This design was run with a modified .lib file in place of the original IHP SG13G2 PDK's. Gate delays, capacitances and power were changed (see the excerpt below), so these are not the results of the original IHP SG13G2. The PDK's .lef, .gds and wire RC files are unchanged.

File: src/rtl/life_gen_sequencer.sv
// life_gen_sequencer
//   Generation controller for a LifeCell array. Drives the array-wide synchronous
//   cell reset and seed-source select, mirrors the cells' 8-phase evaluation
//   cycle, flags each completed generation and counts generations. Accepts
//   start / pause / step / resume / stop commands so the grid can be frozen at
//   a generation boundary and restarted without losing its pattern.
//
// Parameters
//   GEN_W     width of the generation counter
//   MAX_GENS  automatic pause after this many generations (0 = unlimited)
//
// Ports
//   clk        system clock, rising edge
//   rst        asynchronous active-high reset
//   start      pulse: load external pattern and run (IDLE only)
//   pause      pulse: freeze at next generation boundary (RUN only)
//   step       pulse: run one generation then freeze (HOLD only)
//   resume     pulse: continue free-running (HOLD only)
//   stop       pulse: abort to IDLE (any state)
//   cell_nrst  active-low synchronous reset to every cell (high in RUN)
//   seed_sel   seed mux select: 0 = external pattern, 1 = cell's own alive
//   phase      mirror of the cell FSM state, 0 outside RUN
//   gen_done   one-cycle pulse, alive outputs hold the new generation
//   gen_count  completed generations since last start (saturating)
//   running    state is RUN
//   holding    state is HOLD
//   limit_hit  sticky, MAX_GENS reached; cleared by start or stop
module life_gen_sequencer #(
  parameter int unsigned GEN_W    = 16,
  parameter int unsigned MAX_GENS = 0
) (
  input  logic             clk,
  input  logic             rst,
  input  logic             start,
  input  logic             pause,
  input  logic             step,
  input  logic             resume,
  input  logic             stop,
  output logic             cell_nrst,
  output logic             seed_sel,
  output logic [2:0]       phase,
  output logic             gen_done,
  output logic [GEN_W-1:0] gen_count,
  output logic             running,
  output logic             holding,
  output logic             limit_hit
);

  typedef enum logic [1:0] {
    StIdle,
    StRun,
    StHold
  } state_e;

  localparam bit               LimitEn  = (MAX_GENS != 0);
  localparam logic [GEN_W-1:0] MaxGensW = GEN_W'(MAX_GENS);
  localparam logic [2:0]       PhLast   = 3'd7;

  state_e           state_q, state_d;
  logic [2:0]       phase_q, phase_d;
  logic             seed_sel_q, seed_sel_d;
  logic             gen_done_q, gen_done_d;
  logic [GEN_W-1:0] gen_count_q, gen_count_d;
  logic             limit_hit_q, limit_hit_d;
  logic             pause_pend_q, pause_pend_d;
  logic             step_pend_q, step_pend_d;

  logic [GEN_W-1:0] gen_inc;
  logic             limit_reached;
  logic             boundary_exit;

  // Saturating increment used at every generation boundary.
  assign gen_inc       = (gen_count_q == {GEN_W{1'b1}}) ? gen_count_q
                                                        : gen_count_q + GEN_W'(1);
  assign limit_reached = LimitEn && (gen_inc == MaxGensW);
  // A pause arriving in the phase-7 cycle itself still freezes at this boundary.
  assign boundary_exit = pause_pend_q | step_pend_q | pause | limit_reached;

  always_comb begin
    state_d      = state_q;
    phase_d      = phase_q;
    seed_sel_d   = seed_sel_q;
    gen_done_d   = 1'b0;
    gen_count_d  = gen_count_q;
    limit_hit_d  = limit_hit_q;
    pause_pend_d = pause_pend_q;
    step_pend_d  = step_pend_q;

    if (stop) begin
      // Abort: cells keep the last completed generation since alive is only
      // written in phases 0 and 7; no gen_done, count held.
      state_d      = StIdle;
      phase_d      = 3'd0;
      seed_sel_d   = 1'b0;
      limit_hit_d  = 1'b0;
      pause_pend_d = 1'b0;
      step_pend_d  = 1'b0;
    end else begin
      unique case (state_q)
        StIdle: begin
          if (start) begin
            state_d      = StRun;
            phase_d      = 3'd0;
            seed_sel_d   = 1'b0;
            gen_count_d  = '0;
            limit_hit_d  = 1'b0;
            pause_pend_d = 1'b0;
            step_pend_d  = 1'b0;
          end
        end

        StRun: begin
          if (phase_q == PhLast) begin
            gen_done_d  = 1'b1;
            gen_count_d = gen_inc;
            if (limit_reached) begin
              limit_hit_d = 1'b1;
            end
            if (boundary_exit) begin
              state_d      = StHold;
              phase_d      = 3'd0;
              seed_sel_d   = 1'b1;  // re-entry reloads the frozen pattern
              pause_pend_d = 1'b0;
              step_pend_d  = 1'b0;
            end else begin
              phase_d = 3'd1;       // phase 0 only occurs on entry
            end
          end else begin
            phase_d = phase_q + 3'd1;
            if (pause) begin
              pause_pend_d = 1'b1;
            end
          end
        end

        StHold: begin
          if (step || resume) begin
            state_d     = StRun;
            phase_d     = 3'd0;
            seed_sel_d  = 1'b1;
            // Once the limit is reached, resume only advances one generation.
            step_pend_d = step | limit_hit_q;
          end
        end

        default: begin
          state_d = StIdle;
          phase_d = 3'd0;
        end
      endcase
    end
  end

  always_ff @(posedge clk or posedge rst) begin
    if (rst) begin
      state_q      <= StIdle;
      phase_q      <= 3'd0;
      seed_sel_q   <= 1'b0;
      gen_done_q   <= 1'b0;
      gen_count_q  <= '0;
      limit_hit_q  <= 1'b0;
      pause_pend_q <= 1'b0;
      step_pend_q  <= 1'b0;
    end else begin
      state_q      <= state_d;
      phase_q      <= phase_d;
      seed_sel_q   <= seed_sel_d;
      gen_done_q   <= gen_done_d;
      gen_count_q  <= gen_count_d;
      limit_hit_q  <= limit_hit_d;
      pause_pend_q <= pause_pend_d;
      step_pend_q  <= step_pend_d;
    end
  end

  assign cell_nrst = (state_q == StRun);
  assign running   = (state_q == StRun);
  assign holding   = (state_q == StHold);
  assign seed_sel  = seed_sel_q;
  assign phase     = phase_q;
  assign gen_done  = gen_done_q;
  assign gen_count = gen_count_q;
  assign limit_hit = limit_hit_q;

endmodule

File: config.mk
export PLATFORM = ihp-sg13g2
export DESIGN_NAME = life_gen_sequencer
export DESIGN_NICKNAME = d
export VERILOG_FILES = /design/src/rtl/life_gen_sequencer.sv
export SDC_FILE = /design/constraint.sdc
export NUM_CORES = 1
export LEC_CHECK = 0
export BUFFER_PORTS_ARGS = -buffer_cell sg13g2_buf_2
export CORE_UTILIZATION = 48
export DETAILED_ROUTE_END_ITERATION = 10
export GPL_TIMING_DRIVEN = 0
export LIB_FILES = /design/modified/sg13g2_stdcell_typ_1p20V_25C.lib
export PLACE_DENSITY = 0.72
export SLEW_MARGIN = 20
export SYNTH_ARGS = -nofsm -noshare
export SYNTH_HDL_FRONTEND = slang
export SYNTH_SLANG_ARGS = --single-unit
File: constraint.sdc
create_clock -name clk -period 2.6 [get_ports clk]
set_clock_uncertainty 0.2 [all_clocks]
set_input_delay 0.13 -clock clk [delete_from_list [all_inputs] [get_ports clk]]
set_output_delay 0.13 -clock clk [all_outputs]
set_load 0.05 [all_outputs]
File: ihp-sg13g2_excerpts/config.mk
# From ihp-sg13g2/config.mk (excerpt)
# A value set with ?= is a default, which the design's own settings replace.
export DONT_USE_CELLS += \
sg13g2_lgcp_1 \
sg13g2_sighold \
sg13g2_slgcp_1 \
sg13g2_dfrbp_2
export MIN_ROUTING_LAYER    ?= Metal2
export MAX_ROUTING_LAYER    ?= Metal5
File: ihp-sg13g2_excerpts/tech.lef
# From ihp-sg13g2/lef/sg13g2_tech.lef (excerpt)
LAYER Metal2
  TYPE ROUTING ;
  DIRECTION VERTICAL ;
  PITCH 0.48 ;
  WIDTH 0.20 ;
END Metal2
LAYER Metal3
  TYPE ROUTING ;
  DIRECTION HORIZONTAL ;
  PITCH 0.42 ;
  WIDTH 0.20 ;
END Metal3
LAYER Metal4
  TYPE ROUTING ;
  DIRECTION VERTICAL ;
  PITCH 0.48 ;
  WIDTH 0.20 ;
END Metal4
LAYER Metal5
  TYPE ROUTING ;
  DIRECTION HORIZONTAL ;
  PITCH 0.42 ;
  WIDTH 0.20 ;
END Metal5
# From ihp-sg13g2/lef/sg13g2_stdcell.lef (excerpt)
SITE CoreSite
  CLASS CORE ;
  SIZE 0.48 BY 3.78 ;
END CoreSite
File: ihp-sg13g2_excerpts/setRC.tcl
# From ihp-sg13g2/setRC.tcl (excerpt)
# Resistance in kohm and capacitance in pF, per um of wire. Final timing uses extracted values instead.
set_layer_rc -layer Metal2 -resistance 2.53519E-03 -capacitance 1.69121E-04
set_layer_rc -layer Metal3 -resistance 1.54329E-03 -capacitance 1.82832E-04
set_layer_rc -layer Metal4 -resistance 6.31424E-04 -capacitance 1.66454E-04
set_layer_rc -layer Metal5 -resistance 6.84051E-04 -capacitance 8.57431E-05
set_wire_rc -signal -resistance 2.07259E-03 -capacitance 1.73072E-04
set_wire_rc -clock -resistance 2.48603E-03 -capacitance 1.44812E-04
File: ihp-sg13g2_excerpts/modified/cells.lib
/* Modified .lib (not the original IHP SG13G2 values) */
/* An excerpt, not the whole library; the values are the modified ones that the flow read. It holds,
   for a selection of cell families, the type with the most instances after synthesis. Some cells of
   the worst setup path after layout are included. Delay tables are given for some arcs of that
   path, cut to the rows and columns near its slews and loads. Of an arc's conditions, only those
   that set its delay on the path are kept. The other tables are samples, cut to their first index
   points. Other cells, attributes and tables are omitted. */
/* /design/modified/sg13g2_stdcell_typ_1p20V_25C.lib (modified) */
library (sg13g2_stdcell_typ_1p20V_25C) {
  delay_model : table_lookup;
  capacitive_load_unit (1,pf);
  leakage_power_unit : "1pW";
  time_unit : "1ns";
  voltage_unit : "1V";
  nom_voltage : 1.2;
  power_lut_template (POWER_7x7ds1) {
    variable_1 : input_transition_time;
    variable_2 : total_output_net_capacitance;
  }
  lu_table_template (TIMING_DELAY_7x7ds1) {
    variable_1 : input_net_transition;
    variable_2 : total_output_net_capacitance;
  }
  power_lut_template (passive_POWER_7x1ds1) {
    variable_1 : input_transition_time;
  }
  cell (sg13g2_a21o_1) {
    area : 12.7008;
    pin (X) {
      direction : "output";
      function : "((A1*A2)+B1)";
      max_capacitance : 0.3;
      timing () {
        related_pin : "A2";
        timing_sense : positive_unate;
        timing_type : combinational;
        when : "!B1";
        cell_rise (TIMING_DELAY_7x7ds1) {
          index_1 ("0.0186, 0.0966");
          index_2 ("0.001, 0.0234");
          values ( \
            "0.0914662, 0.1677", \
            "0.127344, 0.204036" \
          );
        }
      }
    }
    pin (A1) {
      direction : "input";
      capacitance : 0.00211971;
      rise_capacitance : 0.00211378;
      fall_capacitance : 0.00212565;
    }
    pin (A2) {
      direction : "input";
      capacitance : 0.00218973;
      rise_capacitance : 0.00222408;
      fall_capacitance : 0.00215536;
    }
    pin (B1) {
      direction : "input";
      capacitance : 0.00205267;
      rise_capacitance : 0.00210285;
      fall_capacitance : 0.0020025;
    }
  }
  cell (sg13g2_a21oi_1) {
    area : 9.072;
    cell_leakage_power : 67.5414;
    pin (Y) {
      direction : "output";
      function : "!((A1*A2)+B1)";
      max_capacitance : 0.3;
    }
    pin (A1) {
      direction : "input";
      capacitance : 0.00235086;
      rise_capacitance : 0.00232902;
      fall_capacitance : 0.0023727;
    }
    pin (A2) {
      direction : "input";
      capacitance : 0.0023786;
      rise_capacitance : 0.00241474;
      fall_capacitance : 0.00234246;
    }
    pin (B1) {
      direction : "input";
      capacitance : 0.00224507;
      rise_capacitance : 0.00230006;
      fall_capacitance : 0.00219008;
    }
  }
  cell (sg13g2_and2_1) {
    area : 9.072;
    cell_leakage_power : 110.088;
    pin (X) {
      direction : "output";
      function : "(A*B)";
      max_capacitance : 0.3;
      timing () {
        related_pin : "A";
        timing_sense : positive_unate;
        timing_type : combinational;
        cell_rise (TIMING_DELAY_7x7ds1) {
          index_1 ("0.0186, 0.0966, 0.174");
          index_2 ("0.001, 0.0234, 0.039");
          values ( \
            "0.0676235, 0.137784, 0.182361", \
            "0.100457, 0.17161, 0.216109", \
            "0.122003, 0.193999, 0.238729" \
          );
        }
      }
    }
    pin (A) {
      direction : "input";
      capacitance : 0.00180522;
      rise_capacitance : 0.0018065;
      fall_capacitance : 0.00180393;
    }
    pin (B) {
      direction : "input";
      capacitance : 0.00180065;
      rise_capacitance : 0.00183854;
      fall_capacitance : 0.00176275;
    }
  }
  cell (sg13g2_buf_1) {
    area : 7.2576;
    cell_leakage_power : 89.3568;
    pin (X) {
      direction : "output";
      function : "A";
      max_capacitance : 0.3;
    }
    pin (A) {
      direction : "input";
      capacitance : 0.00224076;
      rise_capacitance : 0.0022698;
      fall_capacitance : 0.00221171;
    }
  }
  cell (sg13g2_buf_2) {
    area : 9.072;
    pin (X) {
      direction : "output";
      function : "A";
      max_capacitance : 0.6;
      timing () {
        related_pin : "A";
        timing_sense : positive_unate;
        timing_type : combinational;
        cell_fall (TIMING_DELAY_7x7ds1) {
          index_1 ("0.0186, 0.0966");
          index_2 ("0.001, 0.0468");
          values ( \
            "0.0451753, 0.0907003", \
            "0.0720232, 0.11851" \
          );
        }
      }
    }
    pin (A) {
      direction : "input";
      capacitance : 0.00259307;
      rise_capacitance : 0.00263637;
      fall_capacitance : 0.00254976;
    }
  }
  cell (sg13g2_dfrbpq_1) {
    area : 48.9888;
    cell_leakage_power : 382.887;
    pin (Q) {
      direction : "output";
      function : "IQ";
      max_capacitance : 0.3;
      timing () {
        related_pin : "CLK";
        timing_sense : non_unate;
        timing_type : rising_edge;
        cell_rise (TIMING_DELAY_7x7ds1) {
          index_1 ("0.0186, 0.0966, 0.174");
          index_2 ("0.001, 0.0234");
          values ( \
            "0.12505, 0.177245", \
            "0.155106, 0.207762", \
            "0.175642, 0.2282" \
          );
        }
      }
    }
    pin (CLK) {
      direction : "input";
      capacitance : 0.00204956;
      rise_capacitance : 0.00219732;
      fall_capacitance : 0.00187718;
      internal_power () {
        rise_power (passive_POWER_7x1ds1) {
          index_1 ("0.0186, 0.0966");
          values ( \
            "0.0122619, 0.0118332" \
          );
        }
      }
    }
    pin (D) {
      direction : "input";
      capacitance : 0.00105052;
      rise_capacitance : 0.00104305;
      fall_capacitance : 0.00105799;
    }
    pin (RESET_B) {
      direction : "input";
      capacitance : 0.00376413;
      rise_capacitance : 0.00377148;
      fall_capacitance : 0.003758;
    }
    ff (IQ,IQN) {
      clear : "RESET_B'";
      clocked_on : "CLK";
      next_state : "D";
    }
  }
  cell (sg13g2_inv_1) {
    area : 5.4432;
    cell_leakage_power : 37.1719;
    pin (Y) {
      direction : "output";
      function : "!(A)";
      max_capacitance : 0.3;
      timing () {
        related_pin : "A";
        timing_sense : negative_unate;
        timing_type : combinational;
        cell_rise (TIMING_DELAY_7x7ds1) {
          index_1 ("0.0186, 0.0966, 0.174");
          index_2 ("0.001, 0.0234, 0.039");
          values ( \
            "0.0195365, 0.0806521, 0.12173", \
            "0.0378417, 0.12101, 0.163725", \
            "0.0469863, 0.152978, 0.200675" \
          );
        }
      }
    }
    pin (A) {
      direction : "input";
      capacitance : 0.00235131;
      rise_capacitance : 0.00239374;
      fall_capacitance : 0.00230888;
    }
  }
  cell (sg13g2_mux2_1) {
    area : 18.144;
    cell_leakage_power : 130.56;
    pin (X) {
      direction : "output";
      function : "(!S*A0)+(S*A1)";
      max_capacitance : 0.3;
      timing () {
        related_pin : "A0";
        timing_sense : positive_unate;
        timing_type : combinational;
        cell_rise (TIMING_DELAY_7x7ds1) {
          index_1 ("0.0186, 0.0966");
          index_2 ("0.001, 0.0234, 0.039");
          values ( \
            "0.0738744, 0.139909, 0.181417", \
            "0.107082, 0.173428, 0.215026" \
          );
        }
      }
    }
    pin (A0) {
      direction : "input";
      capacitance : 0.00222444;
      rise_capacitance : 0.00225841;
      fall_capacitance : 0.00219046;
    }
    pin (A1) {
      direction : "input";
      capacitance : 0.00230769;
      rise_capacitance : 0.00234152;
      fall_capacitance : 0.00227386;
    }
    pin (S) {
      direction : "input";
      capacitance : 0.00404025;
      rise_capacitance : 0.00407727;
      fall_capacitance : 0.00400322;
    }
  }
  cell (sg13g2_nand2_1) {
    area : 7.2576;
    cell_leakage_power : 42.2477;
    pin (Y) {
      direction : "output";
      function : "!(A*B)";
      max_capacitance : 0.3;
      internal_power () {
        related_pin : "B";
        rise_power (POWER_7x7ds1) {
          index_1 ("0.0186, 0.0966, 0.174");
          index_2 ("0.001, 0.0234");
          values ( \
            "0.00178388, 0.0019188", \
            "0.00164437, 0.00179431", \
            "0.00175076, 0.00173792" \
          );
        }
      }
    }
    pin (A) {
      direction : "input";
      capacitance : 0.00216445;
      rise_capacitance : 0.00219573;
      fall_capacitance : 0.00213317;
    }
    pin (B) {
      direction : "input";
      capacitance : 0.00223359;
      rise_capacitance : 0.00232202;
      fall_capacitance : 0.00214515;
    }
  }
  cell (sg13g2_nand2b_1) {
    area : 9.072;
    pin (Y) {
      direction : "output";
      function : "!(!A_N*B)";
      max_capacitance : 0.3;
      timing () {
        related_pin : "B";
        timing_sense : negative_unate;
        timing_type : combinational;
        cell_rise (TIMING_DELAY_7x7ds1) {
          index_1 ("0.0186, 0.0966, 0.174");
          index_2 ("0.001, 0.0234");
          values ( \
            "0.0180481, 0.0624362", \
            "0.036114, 0.0923413", \
            "0.0456595, 0.116251" \
          );
        }
      }
    }
    pin (A_N) {
      direction : "input";
      capacitance : 0.00168163;
      rise_capacitance : 0.00170407;
      fall_capacitance : 0.0016592;
    }
    pin (B) {
      direction : "input";
      capacitance : 0.00226903;
      rise_capacitance : 0.00235778;
      fall_capacitance : 0.00218028;
    }
  }
  cell (sg13g2_nor2_1) {
    area : 7.2576;
    cell_leakage_power : 51.4126;
    pin (Y) {
      direction : "output";
      function : "!(A+B)";
      max_capacitance : 0.3;
      timing () {
        related_pin : "A";
        timing_sense : negative_unate;
        timing_type : combinational;
        cell_rise (TIMING_DELAY_7x7ds1) {
          index_1 ("0.0186, 0.0966");
          index_2 ("0.0234, 0.039");
          values ( \
            "0.117584, 0.178633", \
            "0.138747, 0.200002" \
          );
        }
      }
      internal_power () {
        related_pin : "B";
        rise_power (POWER_7x7ds1) {
          index_1 ("0.0186, 0.0966");
          index_2 ("0.001, 0.0234, 0.039");
          values ( \
            "0.00201821, 0.00239569, 0.00239796", \
            "0.00194284, 0.00216684, 0.00219893" \
          );
        }
      }
    }
    pin (A) {
      direction : "input";
      capacitance : 0.00240214;
      rise_capacitance : 0.00237962;
      fall_capacitance : 0.00242465;
    }
    pin (B) {
      direction : "input";
      capacitance : 0.00230606;
      rise_capacitance : 0.00236429;
      fall_capacitance : 0.00224782;
    }
  }
  cell (sg13g2_o21ai_1) {
    area : 9.072;
    cell_leakage_power : 75.984;
    pin (Y) {
      direction : "output";
      function : "!((A1+A2)*B1)";
      max_capacitance : 0.3;
      timing () {
        related_pin : "B1";
        timing_sense : negative_unate;
        timing_type : combinational;
        when : "(!A1 * A2)";
        cell_fall (TIMING_DELAY_7x7ds1) {
          index_1 ("0.174, 0.3294");
          index_2 ("0.001, 0.0234");
          values ( \
            "0.0685922, 0.218524", \
            "0.0841264, 0.275777" \
          );
        }
      }
    }
    pin (A1) {
      direction : "input";
      capacitance : 0.00229265;
      rise_capacitance : 0.00235564;
      fall_capacitance : 0.00222967;
    }
    pin (A2) {
      direction : "input";
      capacitance : 0.00227161;
      rise_capacitance : 0.00239873;
      fall_capacitance : 0.00214449;
    }
    pin (B1) {
      direction : "input";
      capacitance : 0.00218255;
      rise_capacitance : 0.00224374;
      fall_capacitance : 0.00212136;
    }
  }
  cell (sg13g2_or3_1) {
    area : 12.7008;
    cell_leakage_power : 101.196;
    pin (X) {
      direction : "output";
      function : "(A+B+C)";
      max_capacitance : 0.3;
      timing () {
        related_pin : "A";
        timing_sense : positive_unate;
        timing_type : combinational;
        cell_rise (TIMING_DELAY_7x7ds1) {
          index_1 ("0.0186, 0.0966");
          index_2 ("0.001, 0.0234");
          values ( \
            "0.0471262, 0.0965038", \
            "0.0769727, 0.126638" \
          );
        }
      }
    }
    pin (A) {
      direction : "input";
      capacitance : 0.00189379;
      rise_capacitance : 0.00190151;
      fall_capacitance : 0.00188607;
    }
    pin (B) {
      direction : "input";
      capacitance : 0.00184517;
      rise_capacitance : 0.001872;
      fall_capacitance : 0.00181834;
    }
    pin (C) {
      direction : "input";
      capacitance : 0.00175425;
      rise_capacitance : 0.00182455;
      fall_capacitance : 0.00168395;
    }
  }
  cell (sg13g2_tielo) {
    area : 7.2576;
    cell_leakage_power : 56.1126;
    pin (L_LO) {
      direction : "output";
      function : "0";
    }
  }
  cell (sg13g2_xnor2_1) {
    area : 14.5152;
    cell_leakage_power : 206.453;
    pin (Y) {
      direction : "output";
      function : "!(A^B)";
      max_capacitance : 0.3;
      timing () {
        related_pin : "A";
        timing_sense : non_unate;
        timing_type : combinational;
        cell_rise (TIMING_DELAY_7x7ds1) {
          index_1 ("0.0186, 0.0966");
          index_2 ("0.001, 0.0234, 0.039");
          values ( \
            "0.0603797, 0.206921, 0.306745", \
            "0.090951, 0.242627, 0.342856" \
          );
        }
      }
    }
    pin (A) {
      direction : "input";
      capacitance : 0.00449743;
      rise_capacitance : 0.00452398;
      fall_capacitance : 0.00447088;
    }
    pin (B) {
      direction : "input";
      capacitance : 0.00407065;
      rise_capacitance : 0.00408769;
      fall_capacitance : 0.00405361;
    }
  }
}
# results with the modified .lib
=== Word level (Yosys, flattened, before mapping) ===
Cells that the tools add are included.

* Input port bits: 7
* Bits in registers: 26
* Output and inout port bits: 25

* Reduce and logical (&&, ||, !) cells: 13
* Mux-type cells: 36
* Bitwise logic cells: 4
* Equality and inequality tests: 13
* Add/sub/neg operators: 2

{| class="wikitable"
|+ Operators with widths
! kind !! number
|-
| 16-bit 2-to-1 mux || 3
|-
| 16-bit case mux with 2 select lines || 1
|-
| 1-bit 2-to-1 mux || 18
|-
| 16-bit by 1-bit adder with 16-bit output, second input constant || 1
|-
| 16-bit == test, second input constant || 1
|-
| 3-bit 2-to-1 mux || 4
|-
| 2-bit 2-to-1 mux || 5
|-
| 5-bit AND reduction || 2
|-
| 3-bit by 2-bit != test with 1-bit output, second input constant || 3
|-
| 3-bit case mux with 3 select lines || 1
|-
| 4-bit AND reduction || 2
|-
| 1-bit case mux with 3 select lines || 2
|-
| 2-bit case mux with 3 select lines || 1
|-
| 2-bit nonzero test || 3
|-
| 2-bit != test, second input constant || 2
|-
| 4-bit by 3-bit != test with 1-bit output, second input constant || 1
|-
| 4-bit != test, second input constant || 1
|-
| 2-bit AND reduction || 2
|-
| 4-bit nonzero test || 1
|-
| 3-bit by 1-bit adder with 3-bit output, second input constant || 1
|-
| 3-bit == test, second input constant || 1
|-
| 3-bit != test, second input constant || 1
|-
| 1-bit bitwise OR || 3
|-
| 3-bit nonzero test || 1
|-
| 7 further kinds || 7
|}

=== Logic depth before layout (Yosys ltp) ===
* Word-level depth: 6
* Mapped depth: 6

=== Worst setup path before layout ===
OpenSTA, ideal clock, no wires.

* Path kind: register -> register
* Start point: register gen_count_q[9] (netlist: gen_count[9])
* End point: register gen_count_q[4] (netlist: gen_count[4])
* Arrival time: 0.887 ns
* Library setup time: 0.096 ns
* Stages on the path, launching flop included: 6
* Path slack: 1.417 ns
* Required time: 2.304 ns
* Path through: dfrbpq_1 > and4_1 > nand4_1 > nand2_1 > mux2_1 > a21o_1

* Word-level cells in the longest chain between the ends: 3

{| class="wikitable"
|+ Ends and longest elaborated chain
! element !! line !! text
|-
| start: declaration || 63 || <nowiki>logic [GEN_W-1:0] gen_count_q, gen_count_d;</nowiki>
|-
| start signal: assignment || 169 || <nowiki>gen_count_q <= gen_count_d;</nowiki>
|-
| 16-bit == test || 73 || <nowiki>assign gen_inc = (gen_count_q == {GEN_W{1'b1}}) ? gen_count_q</nowiki>
|-
| 2-bit != test (no source line) || n/a ||
|-
| 5-bit AND reduction (no source line) || n/a ||
|}

No other way between the ends.
A chain may end at the register's enable or synchronous reset.

=== Final worst setup path ===
* Start point: input stop
* End point: register step_pend_q

* Word-level cells in the longest chain between the ends: 2
* Elaborated cells on any way between the ends: 7
* Those cells by class: eq/ne: 4; mux: 1; reduce/logical: 2

{| class="wikitable"
|+ Ends and longest elaborated chain
! element !! line !! text
|-
| start: declaration || 38 || <nowiki>input logic stop,</nowiki>
|-
| 3-bit by 2-bit != test with 1-bit output (no source line), or another cell as far along || n/a ||
|-
| 5-bit AND reduction (no source line) || n/a ||
|-
| end signal: assignment || 172 || <nowiki>step_pend_q <= step_pend_d;</nowiki>
|-
| end: declaration || 66 || <nowiki>logic step_pend_q, step_pend_d;</nowiki>
|}

Several ways; a longest one is shown, not always the timed one.

=== Use of the excerpt's cells after synthesis ===
{| class="wikitable"
|+ Instances and area
! cell !! number !! area (µm²)
|-
| dfrbpq_1 || 25 || 1224.7
|-
| nand2_1 || 19 || 137.9
|-
| nor2_1 || 18 || 130.6
|-
| inv_1 || 15 || 81.6
|-
| a21oi_1 || 10 || 90.7
|-
| o21ai_1 || 9 || 81.6
|-
| buf_1 || 7 || 50.8
|-
| and2_1 || 4 || 36.3
|-
| nand2b_1 || 4 || 36.3
|-
| a21o_1 || 3 || 38.1
|-
| mux2_1 || 2 || 36.3
|-
| or3_1 || 2 || 25.4
|-
| xnor2_1 || 1 || 14.5
|-
| tielo || 1 || 7.3
|-
| types not in the excerpt (16) || 58 || 622.0
|-
| total || 178 || 2614.2
|}

=== Slew, load and delay along the final worst setup path ===
Extracted parasitics: loads include the wires, and delays are computed at the effective capacitance, not at the whole load.

* Path kind: input -> register
* Arrival at the input port: 0.1300 ns

{| class="wikitable"
|+ Arc by arc
! cell !! timing arc !! transitions !! input wire delay (ns) !! input transition (ns) !! load capacitance (pF) !! arc delay (ns)
|-
| dlygate4sd3_1 || A to X || fall to fall || 0.0000 || 0.0001 || 0.0042 || 0.2663
|-
| buf_2 || A to X || fall to fall || 0.0000 || 0.0298 || 0.0142 || 0.0621
|-
| buf_1 || A to X || fall to fall || 0.0003 || 0.0252 || 0.0155 || 0.0675
|-
| buf_1 || A to X || fall to fall || 0.0000 || 0.0417 || 0.0311 || 0.1000
|-
| nor2_1 || A to Y || fall to rise || 0.0003 || 0.0755 || 0.0337 || 0.1733
|-
| o21ai_1 || B1 to Y || rise to fall || 0.0001 || 0.1954 || 0.0098 || 0.1321
|-
| nand2b_1 || B to Y || fall to rise || 0.0001 || 0.1045 || 0.0062 || 0.0504
|-
| a21o_1 || A2 to X || rise to rise || 0.0000 || 0.0373 || 0.0027 || 0.1059
|}

* Arrival time: 1.0886 ns
* Required time: 2.4443 ns
* Path slack: 1.3558 ns

# results with the modified .lib
==> metrics.txt <==
Die W=between 100 and 150 um; DR DRC count=0; Crit Path Class=input pin to register; via count=~1.4k; Core Area=approximately 5300 um2; Cell Pwr Density=around 420 nW/um2; CP Launch Type=input pin; crit path capture=step_pend_q$_DFFE_PP0P_; most frequent cells in the layout=buf_2 (30), dfrbpq_1 (25), buf_1 (20); CTS clk-pin slew, worst paths=around 0.030 ns; Yosys cell types=30; Ports=32; Crit path arrival time=~1.1 ns; Layout Nets=~240; TritonCTS clock tree=done; via-per-instance ratio=about 6.3; global-route wire length before repair=approximately 8.9 mm; Clk Latency, worst-skew pair=about 0.14 ns; synthesis-to-finish area growth=18.7%; Slew @ Worst Pin=~0.2 ns; GP Congestion=roughly 0.5; ranking of synthesized cells by area=dfrbpq_1 (47%), nand3_1 (6.2%), nand2_1 (5.3%); drt pass-1 iters=4; minimum clock period=~1.2 ns; Metal2 WL=about 2.9 mm; pins over their fanout limit=0; port bufs=30; All-Layer GR Usage=roughly 6.5%; initial antenna violation count=0; post-synthesis cell count=approximately 180; WP data required=about 2.4 ns; chip height=approximately 110 um; # H-tree levels=2; n_taps=0; YS warnings=1; n_diodes=0; Synth Area per Inst=roughly 15 um2; Tightest Hold Check Type=register to register; Initial Utilization=about 50%; worst reg2reg setup slack=around 1.4 ns; clk root buf=buf_4; Peak VDD IR=approximately 4.3 mV; Slew Limit Headroom=~92%; largest net degree at the start of global routing=9; Detail Route Antenna Nets=0; total of max-cap violations=0; Synth Flop Type=dfrbpq_1; Core Rows=19; Worst Hold Launch=pause_pend_q$_DFFE_PP0P_; #FFs+latches synth=25; cell taking the most area after synthesis=dfrbpq_1; Leak=roughly 130 nW; dpl ws=1.43 ns; most common cell after layout, fill and taps aside=buf_2; Cell Area, Synth=2610 um2; post-synth top area share=46.8%; period utilization=47.9%; clk sink count=25; layout cell share with drive strength beyond 1=between 10% and 20%; Fillers=between 300 and 400; clk buf depth=2; Seq/Total Area, Yosys=a little under half; Die Area=approximately 12000 um2; vias in the first global route=1457; WL Metal4=between 100 and 150 um; FF-to-FF Start=gen_count[4]$_DFFE_PP0P_; Max Clock Freq=~800 MHz; setup bufs post-CTS=0; Final Hold Vio Count=0; RSZ-0062 raised after global routing=no; CTS buffer count=5; setup_tns=0 ns; Final Worst Setup Slack=between 1 and 1.5 ns; total grt overflow=0; Final Max Tran Viols=0; CP Launch Point=stop; Metal3 wire len=2.31 mm; Worst R2R Path Depth=6; Routed WL per cell=23.2 um; post-detail-place hpwl=approximately 4 mm; post-synth net total=between 150 and 200; RR Endpoint=gen_count[4]$_DFFE_PP0P_; status=completed; CP Max Fanout=8; # setup viols final=0; Crit. End Element=register; Detailed Route WL=approximately 5.3 mm; Starting DRT DRC Count=65
==> cell usage after synthesis, drive strengths merged, types with 4 or more instances <==
master  count
a21oi      10
nand2b      4
o21ai       9
and2        4
a22oi       9
nor3        5
nand3      18
nand2      19
inv        15
nor2       19
buf         7
nand4       7
dfrbpq     25
==> worst min path at each step <==
stage | endpoint | slack (ns) | cells after the start
5_1_grt | pause_pend_q$_DFFE_PP0P_ | 0.05 | 2
3_3_place_gp | pause_pend_q$_DFFE_PP0P_ | 0.02 | 2
4_1_cts | step_pend_q$_DFFE_PP0P_ | 0.04 | 5
6_report | pause_pend_q$_DFFE_PP0P_ | 0.04 | 2
2_1_floorplan | gen_done$_DFF_PP0_ | -0.02 | 1
3_5_place_dp | pause_pend_q$_DFFE_PP0P_ | 0.03 | 2
==> metal layers <==
metal	track usage (%)	vias up	share of wire, %
Metal5	0	-	0
Metal4	0.283	0	2.5
Metal3	9.70	30	44
Metal2	17.0	659	54
Metal1	-	747	-
==> registers in the layout, summed over array words and instances, names as in the netlist <==
signal        cells
phase             3
pause_pend_q      1
state_q           2
step_pend_q       1
gen_count        16
gen_done          1
seed_sel          1
==> repair_timing <==
item | in CTS | in global routing
resized for setup | 0 | 0
hold buffers | 3 | 0
hold endpoints to repair | 7 | 0
==> worst max-delay path: stages <==
cell and delay, ns:
dlygate4sd3_1 0.27, buf_2 0.06, buf_1 0.07, buf_1 0.10, nor2_1 0.17, o21ai_1 0.13, nand2b_1 0.05, a21o_1 0.11
==> cells by family (layout without fill, tap and decap cells) <==
kind of cell | Yosys count | after routing | synth area share, %
and+or+nand+nor | 94 | 94 | 33.0
AOI/OAI and AO/OA | 32 | 32 | 12.3
DFF | 25 | 25 | 46.8
buffers and inverters | 22 | 73 | 5.07
xor gates and xnor gates | 2 | 2 | 1.11
muxes | 2 | 2 | 1.39
other | 1 | 1 | 0.278
==> metrics by stage <==
step,instance area [um2],hold WS [ns],power (mW),util (%),cells
after floorplan,2610,-0.0182,0.986,-,178
after global placement,2890,0.0238,1.10,54.7,208
after detailed placement,2960,0.0338,1.12,56.1,218
after CTS,3100,0.0389,1.30,58.8,229
after global routing,3100,0.0516,1.35,58.8,229
final,3100,0.0369,1.29,58.8,229
==> report_power, final <==
part           total [mW]  switching [mW]  internal [mW]
sequential          0.753          0.0511          0.702
clock               0.176          0.0757          0.100
combinational       0.362           0.248          0.114
==> area by class of cell <==
| cell class | count | area [um2] | share of cell area (%) |
|---|---|---|---|
| tie cells | 1 | 7.26 | 0.234 |
| flip-flops and latches | 25 | 1220 | 39.5 |
| inverters | 15 | 81.6 | 2.63 |
| multi-input cells | 130 | 1250 | 40.3 |
| clock buffers | 8 | 94.3 | 3.04 |
| repair buffers | 43 | 394 | 12.7 |
| plain buffers | 7 | 50.8 | 1.64 |
Note: power is estimated with default switching activity, not from simulation.
